==> config.mk <==
export PLATFORM = ihp-sg13g2
export DESIGN_NAME = pc_fetch_unit
export DESIGN_NICKNAME = d
export VERILOG_FILES = /design/src/rtl/riscv_pc_pkg.sv /design/src/rtl/pc_fetch_unit_next_pc_calc.sv /design/src/rtl/pc_fetch_unit.sv
export SDC_FILE = /design/constraint.sdc
export NUM_CORES = 1
export LEC_CHECK = 0
export BUFFER_PORTS_ARGS = -buffer_cell sg13g2_buf_2
export CORE_AREA = 20 20 230 233
export DETAILED_ROUTE_END_ITERATION = 8
export DIE_AREA = 0 0 250 253
export PLACE_DENSITY = 0.64
export REMOVE_ABC_BUFFERS = 1
export SETUP_SLACK_MARGIN = 0.15
export SLEW_MARGIN = 20
export SYNTH_ARGS = -nofsm -noshare
export SYNTH_HDL_FRONTEND = slang
export SYNTH_SLANG_ARGS = --single-unit
==> constraint.sdc <==
create_clock -name clk -period 5 [get_ports clk]
set_input_delay 0 -clock clk [delete_from_list [all_inputs] [get_ports clk]]
set_output_delay 0 -clock clk [all_outputs]
set_load 0.05 [all_outputs]
==> src/rtl/riscv_pc_pkg.sv <==
// Shared definitions for the program-counter fetch stage: default vectors,
// FSM state encodings and next-PC select encodings.
package riscv_pc_pkg;

   localparam logic [31:0] RESET_VEC_DEF = 32'h0000_0000;
   localparam logic [31:0] TRAP_VEC_DEF  = 32'h0000_0100;

   typedef enum logic [1:0] {
      ST_BOOT = 2'd0,
      ST_RUN  = 2'd1,
      ST_HALT = 2'd2
   } state_t;

   typedef enum logic [1:0] {
      SEL_SEQ    = 2'd0,
      SEL_BRANCH = 2'd1,
      SEL_JAL    = 2'd2,
      SEL_JALR   = 2'd3
   } pc_sel_t;

   // A fetch address is legal only on a 4-byte boundary.
   function automatic logic is_misaligned(input logic [31:0] addr);
      return addr[1:0] != 2'b00;
   endfunction

endpackage

==> src/rtl/pc_fetch_unit_next_pc_calc.sv <==
// Combinational next-PC selection: picks the control-transfer target by
// priority (jalr > jump > branch_taken > sequential), provides pc + 4 for
// link values, and flags a misaligned non-sequential target.
module next_pc_calc
   import riscv_pc_pkg::*;
(
   input  logic [31:0] pc,
   input  logic [31:0] imm,
   input  logic [31:0] rs1_data,
   input  logic        branch_taken,
   input  logic        jump,
   input  logic        jalr,
   output logic [31:0] target,
   output logic [31:0] pc_plus4,
   output logic        misalign
);

   logic [31:0] rel_target;
   logic [31:0] jalr_target;
   pc_sel_t     sel;

   // All arithmetic wraps modulo 2^32; no carry is observed.
   assign pc_plus4    = pc + 32'd4;
   assign rel_target  = pc + imm;
   assign jalr_target = (rs1_data + imm) & ~32'h1;

   // Priority select of the next-PC source and its alignment check.
   always_comb begin
      // NOTE: every output gets a default before the branches so no path leaves one unassigned (no latch).
      sel    = SEL_SEQ;
      target = pc_plus4;
      if (jalr) begin
         sel    = SEL_JALR;
         target = jalr_target;
      end else if (jump) begin
         sel    = SEL_JAL;
         target = rel_target;
      end else if (branch_taken) begin
         sel    = SEL_BRANCH;
         target = rel_target;
      end
      misalign = (sel != SEL_SEQ) && is_misaligned(target);
   end

endmodule

==> src/rtl/pc_fetch_unit.sv <==
// Program-counter stage in front of the instruction memory. Owns the PC,
// the BOOT/RUN/HALT sequencing, misaligned-target trapping to a fixed
// vector, and a free-running count of retired fetches.
module pc_fetch_unit
   import riscv_pc_pkg::*;
#(
   parameter logic [31:0] RESET_VEC = RESET_VEC_DEF,
   parameter logic [31:0] TRAP_VEC  = TRAP_VEC_DEF,
   parameter int          CNT_W     = 32
) (
   input  logic             clk,
   input  logic             rst,
   input  logic             stall,
   input  logic             branch_taken,
   input  logic             jump,
   input  logic             jalr,
   input  logic [31:0]      imm,
   input  logic [31:0]      rs1_data,
   input  logic             halt_req,
   input  logic             resume,
   output logic [31:0]      instr_address,
   output logic [31:0]      pc_plus4,
   output logic             pc_valid,
   output logic             misalign,
   output logic [31:0]      bad_target,
   output logic [CNT_W-1:0] retired_count
);

   state_t      state;
   logic [31:0] target;
   logic        target_misaligned;

   next_pc_calc u_next_pc_calc (
      .pc           (instr_address),
      .imm          (imm),
      .rs1_data     (rs1_data),
      .branch_taken (branch_taken),
      .jump         (jump),
      .jalr         (jalr),
      .target       (target),
      .pc_plus4     (pc_plus4),
      .misalign     (target_misaligned)
   );

   // FSM, PC register, trap capture and retired counter, all with registered outputs.
   always_ff @(posedge clk) begin
      // NOTE: reset is sampled synchronously here, and every state element uses non-blocking assignment.
      if (rst) begin
         state         <= ST_BOOT;
         instr_address <= RESET_VEC;
         pc_valid      <= 1'b0;
         misalign      <= 1'b0;
         bad_target    <= 32'h0;
         retired_count <= '0;
      end else begin
         // The trap indication lasts exactly one cycle unless re-armed below.
         misalign <= 1'b0;
         unique case (state)
            ST_BOOT: begin
               state    <= ST_RUN;
               pc_valid <= 1'b1;
            end
            ST_RUN: begin
               // A stalled cycle holds the PC, does not retire and never traps;
               // halt_req is only honoured on a cycle that actually advances.
               if (!stall) begin
                  if (target_misaligned) begin
                     instr_address <= TRAP_VEC;
                     bad_target    <= target;
                     misalign      <= 1'b1;
                  end else begin
                     instr_address <= target;
                  end
                  retired_count <= retired_count + CNT_W'(1);
                  if (halt_req) begin
                     state    <= ST_HALT;
                     pc_valid <= 1'b0;
                  end
               end
            end
            ST_HALT: begin
               // PC frozen; resume takes priority over a concurrent halt_req.
               if (resume) begin
                  state    <= ST_RUN;
                  pc_valid <= 1'b1;
               end
            end
            default: begin
               state    <= ST_BOOT;
               pc_valid <= 1'b0;
            end
         endcase
      end
   end

endmodule

### After elaboration in Yosys (flattened, before gate mapping)

Index checks and enable logic that the tools add are counted.

| operators by class | value |
|---|---|
| reductions and logical operators | 8 |
| multiplexer cells | 16 |
| bitwise operators | 2 |
| equal/unequal tests | 5 |
| add/subtract/negate cells | 4 |

Operator list:

| operator | count |
|---|---|
| $mux 32 | 4 |
| $add 32x32->32 | 2 |
| $add 32x1->32 const B | 1 |
| $add 32x3->32 const B | 1 |
| $mux 2 | 5 |
| $ne 2x2->1 const B | 3 |
| $pmux 2 s3 | 1 |
| $reduce_and 3->1 | 2 |
| $mux 1 | 5 |
| $reduce_bool 2->1 | 2 |
| $pmux 1 s3 | 1 |
| $reduce_or 3->1 | 1 |
| $eq 2x1->1 const B | 1 |
| $eq 2x2->1 const B | 1 |
| $logic_not 2->1 | 1 |
| $not 1->1 | 2 |
| $reduce_and 2->1 | 1 |
| $logic_and 1x1->1 | 1 |

| word-level totals | value |
|---|---|
| register bits after elaboration | 100 |

### Logic depth before layout (Yosys ltp)

Gate-level depths: netlist of run 1.

| logic depth | value |
|---|---|
| depth after elaboration | 7 |
| mapped depth | 20 |
| gate-level depth less buffers | 14 |

### By module

A second synthesis of run 1 with hierarchy kept.

| unflattened totals | value |
|---|---|
| cells, all modules | 1344 |
| area total of the unflattened synthesis | 17096.3 um2 |

By module, submodules not included:

| module | instances | sequential area each (um2) | area an instance (um2) | cells an instance |
|---|---|---|---|---|
| pc_fetch_unit | 1 | 4849.9 | 8564.0 | 501 |
| next_pc_calc | 1 | 0.0 | 8532.4 | 843 |

### Least setup slack after synthesis of run 1

No wires, ideal clock.

| timing | value |
|---|---|
| kind | register to register |
| from | register instr_address[4] |
| to | register bad_target[31] |
| library setup time | 0.126 ns |
| setup slack | 2.005 ns |
| data required time | 4.874 ns |
| cell stages (with the launch flop) | 21 |
| buffers on the path | 6 |
| arrival | 2.869 ns |
| cells stage by stage | dfrbpq_1 buf_2 and3_1 buf_2 and4_1 buf_2 and4_1 buf_2 and2_1 and3_1 buf_1 and4_1 buf_2 nand3_1 nor2_1 nand3_1 xnor2_1 a21oi_1 nand4_1 nand3_1 a21oi_1 |

| on the way | value |
|---|---|
| word-level cells in the longest chain between the ends | 4 |
| elaborated cells on any way between the ends | 5 |

RTL lines:

| item | RTL line | text |
|---|---|---|
| start, declared | pc_fetch_unit.sv:21 | `output logic [31:0] instr_address,` |
| start signal, assigned | pc_fetch_unit.sv:72 | `instr_address <= target;` |
| $add 32x3->32 | pc_fetch_unit_next_pc_calc.sv:23 | `assign pc_plus4 = pc + 32'd4;` |
| via pc_plus4[31] | pc_fetch_unit.sv:22 | `output logic [31:0] pc_plus4,` |
| $mux 32 | pc_fetch_unit_next_pc_calc.sv:38 | `end else if (branch_taken) begin` |
| $mux 32 | pc_fetch_unit_next_pc_calc.sv:35 | `end else if (jump) begin` |
| $mux 32 | pc_fetch_unit_next_pc_calc.sv:32 | `if (jalr) begin` |
| end signal, assigned | pc_fetch_unit.sv:69 | `bad_target <= target;` |
| end, declared | pc_fetch_unit.sv:25 | `output logic [31:0] bad_target,` |

The timed path passes the listed nets, and every way through them passes these cells.
A chain may end at the register's enable or synchronous reset.

### Worst setup path in the final report of run 1

| timing | value |
|---|---|
| from | register instr_address[3] |
| to | register bad_target[31] |

| on the way | value |
|---|---|
| word-level cells in the longest chain between the ends | 4 |
| elaborated cells on any way between the ends | 5 |

RTL lines:

| item | RTL line |
|---|---|
| $add 32x3->32 or $add 32x32->32 (tied branches) | pc_fetch_unit_next_pc_calc.sv:23, pc_fetch_unit_next_pc_calc.sv:24 |
| $mux 32 | pc_fetch_unit_next_pc_calc.sv:38 |
| $mux 32 (*) | pc_fetch_unit_next_pc_calc.sv:35 |
| $mux 32 (*) | pc_fetch_unit_next_pc_calc.sv:32 |

Every way passes the cells marked *; elsewhere a longest branch is shown, timed or not.

==> results of run 1 <==
cell usage after synthesis, types with 7 or more instances:
cell type  number  share of area
nand2_1       142          0.064
and4_1          7         0.0063
o21ai_1       111          0.063
a221oi_1       19          0.017
or2_1          24          0.014
xor2_1         55          0.050
and2_1         36          0.020
and3_1         10         0.0079
a21oi_1        90          0.051
buf_2           8         0.0045
nand4_1        14         0.0095
dfrbpq_1       99           0.30
nand3_1        45          0.025
a22oi_1        24          0.016
nand2b_1       20          0.011
buf_1         111          0.050
a21o_1         26          0.021
inv_1          42          0.014
nor3_1         40          0.023
nor2_1        169          0.076
or3_1          11         0.0087
xnor2_1       120           0.11
nor4_1         11         0.0075
nor2b_1        12         0.0068
placed cells by master (no fill, tap or decap), drive strengths merged:
cell type	netlist	routed
xor2	55	55
and3	10	10
xnor2	120	120
nand2	142	142
mux2	6	6
a21o	26	26
buf	121	296
inv	42	55
or3	11	11
nand2b	20	20
a221oi	19	19
nand3	45	45
a21oi	90	90
or2	24	24
nor2b	12	12
a22oi	24	24
and2	36	36
nand3b	6	6
nor2	171	171
and4	8	8
or4	3	3
nand4	14	14
nor4	13	13
o21ai	111	111
nor3	40	40
dfrbpq	99	99
tiehi	1	99
dlygate4sd3	0	5
power breakdown:
part	total, W	switching [W]	internal [W]
clock network	0.000759	0.000270	0.000487
logic	0.000461	0.000298	0.000163
registers	0.00112	0.0000173	0.00111
total	0.00234	0.000586	0.00176
cell type report:
class	instances	area (µm²)	area share
Multi-Input combinational cell	1006	10040	0.5250
Inverter	42	228.6	0.01195
Tie cell	99	718.5	0.03755
Timing Repair Buffer	284	2471	0.1292
Clock buffer	17	749.3	0.03917
Clock inverter	13	70.76	0.003698
Sequential cell	99	4850	0.2535
per-layer routing:
metal,global-route usage,part of all wire
Metal3,0.1439,0.46
Metal4,0,0.026
Metal5,0,0
Metal2,0.2098,0.51
logic make-up after synthesis:
group,share of synthesized area
other cells,0.0004526
buf+inv,0.07083
compound gates,0.1677
mux,0.006788
flops,0.3024
xor+xnor,0.1584
simple gates,0.2934
tightest hold or removal path, delay by kind of cell:
family | cells | cell delay, ps
xor gates and xnor gates | 1 | 70
buffers and inverters | 1 | 60
and+or+nand+nor | 3 | 170
stage by stage:
step | util | power [W] | setup slack [ps] | instances
final | 0.4387 | 0.002344 | 1995 | 1560
after global routing | 0.4387 | 0.002437 | 1802 | 1560
after CTS | 0.4387 | 0.002362 | 2038 | 1560
after detailed placement | 0.4181 | 0.001593 | 2032 | 1525
after global placement | 0.4181 | 0.001589 | 2057 | 1525
after floorplan | - | 0.001425 | 2116 | 1246
how the worst max path moves through the flow:
stage                                 from  slack, ps  cells past startpoint             end
final                     instr_address[3]       2000                     14  bad_target[31]
after detailed placement  instr_address[3]       2030                     14  bad_target[31]
after CTS                 instr_address[3]       2040                     14  bad_target[31]
after global routing      instr_address[3]       1800                     14  bad_target[31]
after global placement    instr_address[3]       2060                     14  bad_target[31]
after floorplan           instr_address[2]       2120                     14  bad_target[31]
state kept, by name, indices dropped and copies added, names as in the netlist:
name,cells
instr_address,32
misalign,1
state,2
bad_target,32
retired_count,32
==> impl_metrics.tcl, run 1 <==
set metrics [dict create \
    outcome "finished with violations" \
    violations "fanout limit" \
    holdPathStages 5 \
    ir_drop_v 0.001660 \
    synth_top_flop_cell "dfrbpq_1" \
    drive_gt1_frac 0.1429 \
    post_cts_resized 0 \
    dp_hpwl_um 35310 \
    num_io_pins 202 \
    drv_fanout 1 \
    finalCritPeriodShare 0.6010 \
    fillCellCount 2819 \
    crit_path_max_incr_delay_ps 310 \
    fin_nets 1621 \
    initial_core_util 0.3678 \
    post-route-min-period_ps 3005 \
    worstReg2RegEnd "bad_target[31]" \
    rows 55 \
    drtIter0Drc 414 \
    via_per_inst 5.829 \
    wl_metal2_um 21600 \
    clk_pin_slew_ps 30 \
    core_area_um2 43610 \
    cts_post_setup_buffers_inserted 0 \
    max_cap_violations 0 \
    fp.dieW_um 250 \
    antenna_found_initial 0 \
    path_buf_inv 0 \
    cts_hold_buf 5 \
    ys_seq_area_frac 0.3024 \
    clock-root-buffer "buf_8" \
    cts_sinks 99 \
    ys_warn_count 1 \
    hold_end "retired_count[4]" \
    antennaDiodeCount 0 \
    cts_tree "done" \
    synth_area_um2 16040 \
    setup_viol 0 \
    drtAntennaViolNets 0 \
    first_pass_iters 4 \
    metal3_wirelength_um 19530 \
    stdcell_area_um2 19130 \
    wirelength_um 42250 \
    synth_cell_types 32 \
    drcViolationCount 0 \
    timing.fmax_mhz 332.8 \
    cp-start-kind "flip-flop" \
    drv_slew 0 \
    postPlaceCellArea_um2 18230 \
    finalHoldViolCount 0 \
    grt_max_degree 17 \
    timing.hold.ws_ps 27.16 \
    grt_pass1_vias 9158 \
    tap_cells 0 \
    synth_area_per_cell_um2 12.64 \
    cts_buffers 17 \
    grt_pass1_wl_um 63590 \
    path_delay_family "simple AND/OR/NAND/NOR gates" \
    slowest_stage "dfrbpq_1" \
    rsz0062_at_grt "no" \
    num_vias 9093 \
    fin_tns_setup_ps 0 \
    relSlewSlack 0.7542 \
    htree_levels 4 \
    power_density_nw_per_um2 122.5 \
    cp-end-kind "flip-flop" \
    crit_fanout 8 \
    synth_cells 1269 \
    clockBufferDepth 2 \
    die_h_um 253 \
    r2r_cells 14 \
    finalClockSkew_ps 9.470 \
    wl_metal4_um 1109 \
    p_leak_nw 1601 \
    cp_cell_sequence "and3_1 > and4_1 > and4_1 > and2_1 > and3_1 > and4_1 > nand3_1 > nor2_1 > nand3_1 > xnor2_1 > a21oi_1 > nand4_1 > nand3_1 > a21oi_1" \
    die_area_um2 63250 \
    ys_ff_latch 99 \
    grt_overflow 0 \
    critical_path_arrival_ps 3190 \
    hold_class "in2reg" \
    area_delta_synth_final_pct 19.30 \
    path_class "reg2reg" \
    io_buffers 201 \
    worstMarginPinSlew_ps 616.2 \
    post_drt_wl_per_cell_um 27.08 \
    r2r-start "instr_address[3]" \
    rrSetupSlack_ps 2000 \
    cp_data_required_time_ps 5180 \
    min_from "stall" \
    clkLatencyLatePin_ps 300 \
    track_usage 0.08689 \
    finalWeightedCongestion 0.5461 \
]
No activity file was read; power rests on OpenSTA's default activity.
==> run 2: changes to the inputs <==
ABC_AREA = 1   (was default)
CORE_AREA = 20 20 222 225   (was 20 20 230 233)
DIE_AREA = 0 0 242 245   (was 0 0 250 253)
PLACE_DENSITY = 0.65   (was 0.64)
clock period = 2.9 ns   (was 5 ns; I/O delays follow)
==> run 2 against run 1 <==
  * The flow finishes with violations (fanout limit, setup timing)
  * Clock skew decreased by 1.9 ps
  * Core utilization up 13 points
  * Cell area up 20%
  * Global-route usage rose by 0.98 points
  * Worst setup slack got worse by 2900 ps
  * Via count grew 22%
==> impl_metrics.tcl, run 2 <==
set metrics [dict create \
    outcome "finished with violations" \
    violations "fanout limit, setup timing" \
    cts_buffers 17 \
    rrSetupSlack_ps -940 \
    cts_tree "done" \
    netlist_top_cells_count "nand2_1, inv_1, a21oi_1" \
    finalHoldViolCount 0 \
    power_density_nw_per_um2 176.6 \
    drive_gt1_frac 0.2520 \
    p_leak_nw 1226 \
    fillCellCount 2362 \
    via_per_inst 5.206 \
    synth-compound-area-share 0.1077 \
    post_drt_wl_per_cell_um 22.94 \
    synth_cells 1266 \
    core_area_um2 40390 \
    first_pass_iters 5 \
    critPathLaunch "instr_address[0]" \
    relSlewSlack 0.8461 \
    synthSimpleGateAreaFrac 0.4001 \
    fin_util 0.5685 \
    track_usage 0.09667 \
    mostFrequentLayoutCells "buf_1, nand2_1, buf_2" \
    sw_frac_of_total 0.2455 \
    initial_core_util 0.3677 \
    yosysTopAreaCell "dfrbpq_1" \
    mostFrequentLayoutCell "buf_1" \
    area_delta_synth_final_pct 54.59 \
    path_class "reg2reg" \
    metal3_wirelength_um 19950 \
    synth_area_um2 14850 \
    synth_top_area_frac 0.3265 \
    cp_data_required_time_ps 3080 \
    rsz0062_at_grt "yes" \
    timing.fmax_mhz 260.1 \
    wirelength_um 48880 \
    post-route-min-period_ps 3844 \
    clk_pin_slew_ps 30 \
    worstReg2RegEnd "bad_target[10]" \
    synth_area_per_cell_um2 11.73 \
    pre_cts_ws_ps -379.3 \
    reg.largest.list "bad_target: 32 flops, instr_address: 32 flops, retired_count: 32 flops" \
    r2r-start "instr_address[0]" \
    fin_nets 2192 \
    synth_top_flop_cell "dfrbpq_1" \
    cp-start-kind "flip-flop" \
    path_common_cell "buf_1" \
    max_cap_violations 0 \
    drv_fanout 1 \
    grt_max_degree 17 \
    die_area_um2 59290 \
    drtIter0Drc 659 \
    critical_path_arrival_ps 4030 \
    power_switching_w 0.0009957 \
    crit_fanout 2 \
    clock-root-buffer "buf_8" \
    antennaDiodeCount 0 \
    num_vias 11093 \
    drtAntennaViolNets 0 \
    synth_xor_area_frac 0.03030 \
    synth_comb_area_leader "simple AND/OR/NAND/NOR gates" \
    crit_path_max_incr_delay_ps 190 \
    die_h_um 245 \
    grt_overflow 0 \
    io_buffers 201 \
    clkLatencyLatePin_ps 300 \
    ys_seq_area_frac 0.3265 \
    worst_slack_ps -944.5 \
    cp-end-kind "flip-flop" \
    p_comb_frac 0.201 \
    synth_cell_types 33 \
    ys_warn_count 1 \
    antenna_found_initial 0 \
    yosysMostFrequentCell "nand2_1" \
    finalClockSkew_ps 7.547 \
    ys_ff_latch 99 \
    ir_drop_v 0.006754 \
    htree_levels 4 \
    rows 53 \
    wl_metal4_um 4261 \
    dp_hpwl_um 32960 \
    finalCritPeriodShare 1.326 \
    fp.dieW_um 242 \
    muxShareOfSynthArea 0 \
    hold_class "in2reg" \
    wl_metal2_um 24560 \
    r2r_cells 47 \
    crit_path_end "bad_target[10]" \
    drv_slew 0 \
    synthTopCellsByArea "dfrbpq_1, nand2_1, inv_1" \
    p_int_w 0.003059 \
    worstMarginPinSlew_ps 385.9 \
    grt_pass1_vias 10204 \
    tap_cells 0 \
    fin_tns_setup_ps -48150 \
    timing.hold.ws_ps 61.27 \
    power_frac_seq 0.476 \
    finalWeightedCongestion 0.5442 \
    num_io_pins 202 \
    setup_viol 81 \
    drcViolationCount 0 \
    cts_sinks 99 \
    slowest_stage "dfrbpq_1" \
    clockBufferDepth 2 \
    grt_pass1_wl_um 67140 \
    clockPowerShare 0.323 \
]
==> run 2: cell count changes in the layout (fill, tap and decap cells not counted), moves of 34 or more <==
| cell | previous run | this run |
|---|---|---|
| xor2_1 | 55 | 5 |
| nand3_1 | 45 | 89 |
| o21ai_1 | 111 | 44 |
| nand2_1 | 142 | 281 |
| buf_1 | 78 | 486 |
| nor2_1 | 169 | 55 |
| nand2_2 | 0 | 107 |
| nand3b_1 | 6 | 41 |
| buf_2 | 201 | 252 |
| inv_1 | 55 | 202 |
| and2_1 | 36 | 2 |
| xnor2_1 | 120 | 26 |
==> run 2: how the worst min path moves through the flow <==
stage / depth (start not counted) / endpoint / start
2_1_floorplan: 1 / instr_address[30] / rst
3_3_place_gp: 2 / state[0] / halt_req
3_5_place_dp: 2 / state[0] / halt_req
4_1_cts: 7 / retired_count[1] / stall
5_1_grt: 7 / retired_count[1] / stall
6_report: 7 / retired_count[1] / stall
==> run 2: timing repair <==
| item | in CTS | in global routing |
|---|---|---|
| setup buffers | 231 | 111 |
| setup endpoints to repair | 33 | 56 |
| gates cloned | 0 | 0 |
| endpoints found under the hold margin | 6 | 0 |
| hold buffers | 4 | 0 |
| resized for setup | 48 | 181 |
| pin swaps | 31 | 38 |
==> run 2: cell type report <==
cell class	count	area, µm²	area share
sequential	99	4859	0.2116
timing repair buffer	776	6692	0.2914
multi-input combinational	889	8390	0.3654
clock inverter	13	70.76	0.003082
inverter	238	1482	0.06456
clock buffer	17	749.3	0.03264
tie	99	718.5	0.03129
==> run 2: stage by stage <==
stage | power, W | cells | instance area, µm²
after global routing | 0.004219 | 2131 | 22960
after global placement | 0.002625 | 1755 | 18520
after CTS | 0.003995 | 2020 | 21350
after detailed placement | 0.002632 | 1755 | 18520
final | 0.004056 | 2131 | 22960
after floorplan | 0.002371 | 1325 | 15020
==> run 2: cell families (layout without fill, tap and decap cells) <==
family / count (synthesis) / count (layout)
compound gates: 169 / 169
other cells: 1 / 99
simple gates: 689 / 689
xor+xnor: 31 / 31
flops: 99 / 99
buf+inv: 277 / 1044
==> run 2: power groups by stage <==
stage / logic, W / clock network (W) / registers [W]
floorplan: 0.000353 / 0 / 0.00202
global placement: 0.000678 / 0 / 0.00195
detailed placement: 0.000684 / 0 / 0.00195
CTS: 0.000725 / 0.00134 / 0.00193
global route: 0.000887 / 0.00140 / 0.00193
finish: 0.000815 / 0.00131 / 0.00193
==> run 2: critical path: cells and delay by family (launching register included) <==
family	cells	cell delay [ps]
AO/OA/AOI/OAI	2	130
buffers and inverters	33	2310
flip-flops	1	190
AND/OR/NAND/NOR	12	1110
==> run 2: layer usage <==
metal	vias up	share of wire	global-route usage
Metal5	-	0.0021	0
Metal4	16	0.087	0.005206
Metal3	601	0.41	0.1543
Metal2	4827	0.50	0.2356
Metal1	5649	-	-
==> run 3: changes to the inputs <==
CTS_BUF_LIST = sg13g2_buf_8   (was default)
==> run 3 against run 2 <==
  * The flow still finishes with violations (fanout limit, setup timing)
  * Register-to-register slack better by 190 ps
  * Via count down 7.0%
  * Combinational power down 4.0%
  * Clock power down 36%
  * Non-clock buffer count down 90
  * Fmax up 5.2%
  * First-iteration DRC count down 12%
  * Critical endpoint is now instr_address[4]
  * Largest power group unchanged
==> impl_metrics.tcl, run 3 (same netlist as run 2, synthesis figures left out) <==
set metrics [dict create \
    num_io_pins 202 \
    drive_gt1_frac 0.2430 \
    max_cap_violations 0 \
    worst_slack_ps -754.8 \
    wirelength_um 44670 \
    slowest_stage "dfrbpq_1" \
    crit_path_max_incr_delay_ps 200 \
    fin_tns_setup_ps -43890 \
    drv_fanout 1 \
    antennaDiodeCount 0 \
    path_class "reg2reg" \
    timing.fmax_mhz 273.6 \
    drtAntennaViolNets 0 \
    min_from "stall" \
    mostFrequentLayoutCells "buf_1, nand2_1, buf_2" \
    outcome "finished with violations" \
    finalHoldViolCount 0 \
    power_density_nw_per_um2 161.2 \
    finalCritPeriodShare 1.260 \
    die_area_um2 59290 \
    die_h_um 245 \
    worstReg2RegEnd "instr_address[4]" \
    grt_overflow 0 \
    ir_drop_v 0.008043 \
    path_delay_family "buffers and inverters" \
    fin_nets 2102 \
    dp_cells 1755 \
    crit_fanout 2 \
    finalWeightedCongestion 0.5442 \
    rrSetupSlack_ps -750 \
    final_cells 2041 \
    clockBufferDepth 2 \
    cts_tree "done" \
    multiInputGateArea_um2 8343 \
    p_total_w 0.003547 \
    core_area_um2 40390 \
    first_pass_iters 5 \
    timing.hold.ws_ps 127.9 \
    cp-start-kind "flip-flop" \
    r2r-start "instr_address[0]" \
    htree_levels 4 \
    fp.dieW_um 242 \
    clock-root-buffer "buf_8" \
    antenna_found_initial 0 \
    reg.largest.list "bad_target: 32 flops, instr_address: 32 flops, retired_count: 32 flops" \
    grt_pass1_vias 9853 \
    seq_area_um2 4859 \
    cts_buffers 17 \
    finalClockSkew_ps 9.088 \
    drv_slew 0 \
    track_usage 0.09288 \
    initial_core_util 0.3677 \
    dp_hpwl_um 32960 \
    cp_data_required_time_ps 3010 \
    io_buffers 201 \
    grt_pass1_wl_um 64510 \
    cts_sinks 99 \
    drcViolationCount 0 \
    rows 53 \
    path_buf_inv 40 \
    hold_end "retired_count[1]" \
    clk_pin_slew_ps 30 \
    clkLatencyLatePin_ps 240 \
    holdPathStages 7 \
    r2r_cells 49 \
    mostFrequentLayoutCell "buf_1" \
    post_drt_wl_per_cell_um 21.89 \
    grt_max_degree 17 \
    worstMarginPinSlew_ps 385.8 \
    fillCellCount 2457 \
    hold_class "in2reg" \
    post-route-min-period_ps 3655 \
    violations "fanout limit, setup timing" \
    setup_viol 80 \
    fin_util 0.5447 \
    relSlewSlack 0.8461 \
    drtIter0Drc 578 \
    via_per_inst 5.054 \
    area_delta_synth_final_pct 48.12 \
    path_common_cell "buf_1" \
    cp-end-kind "flip-flop" \
    critical_path_arrival_ps 3770 \
    num_vias 10316 \
    p_leak_nw 1264 \
    rsz0062_at_grt "yes" \
    tap_cells 0 \
]
[run 3: changes by cell type in the layout (fill, tap and decap cells not counted), moves of 3 or more]
cell,delta
buf_2,-27
a21oi_1,+4
buf_8,+15
nand2_1,+6
inv_1,+3
buf_4,-4
buf_1,-63
nand2_2,-6
a21oi_2,-4
buf_16,-11
[run 3: routing by layer]
layer   global-route usage  wire [µm]  vias up
Metal5                   0         78        -
Metal3              0.1521      19210      356
Metal1                   -          -     5467
Metal4            0.003326       2367        7
Metal2              0.2232      23010     4486
[run 3: through the flow]
| step | area, µm² | setup WS (ps) |
|---|---|---|
| CTS | 20410 | -283.0 |
| floorplan | 15020 | -857.7 |
| finish | 22000 | -754.8 |
| detailed placement | 18520 | -379.3 |
| global placement | 18520 | -376.1 |
| global route | 22000 | -916.4 |
[run 3: where the power goes]
group          switching [W]  internal (W)
Sequential         0.0000237       0.00191
Clock               0.000392      0.000442
Combinational       0.000479      0.000303
[run 3: worst max path at each step]
stage | endpoint | slack, ps | startpoint | cells after the start
after floorplan | retired_count[31] | -860 | state[0] | 66
after CTS | instr_address[30] | -280 | instr_address[2] | 37
after detailed placement | instr_address[31] | -380 | instr_address[2] | 32
after global routing | instr_address[22] | -920 | instr_address[0] | 44
after global placement | instr_address[31] | -380 | instr_address[2] | 32
final | instr_address[4] | -750 | instr_address[0] | 49
[run 3: worst reg2reg max path: cells and delay by family (launching register included)]
family	cells	stage delay, ps
buffers and inverters	40	2680
flip-flops	1	200
AND/OR/NAND/NOR	6	430
AO/OA/AOI/OAI	3	220
[run 3: cell type report]
type                       count  area share
tie                           99     0.03266
sequential                    99      0.2209
multi-input combinational    889      0.3792
clock inverter                13    0.003216
inverter                     238     0.06697
timing repair buffer         686      0.2788
clock buffer                  17     0.01823
[run 3: what timing repair did]
action | in CTS | in global routing
pin swaps | 31 | 30
resized for setup | 39 | 152
endpoints found under the hold margin | 5 | 0
setup buffers | 157 | 95
hold buffers | 4 | 0
setup endpoints to repair | 31 | 50
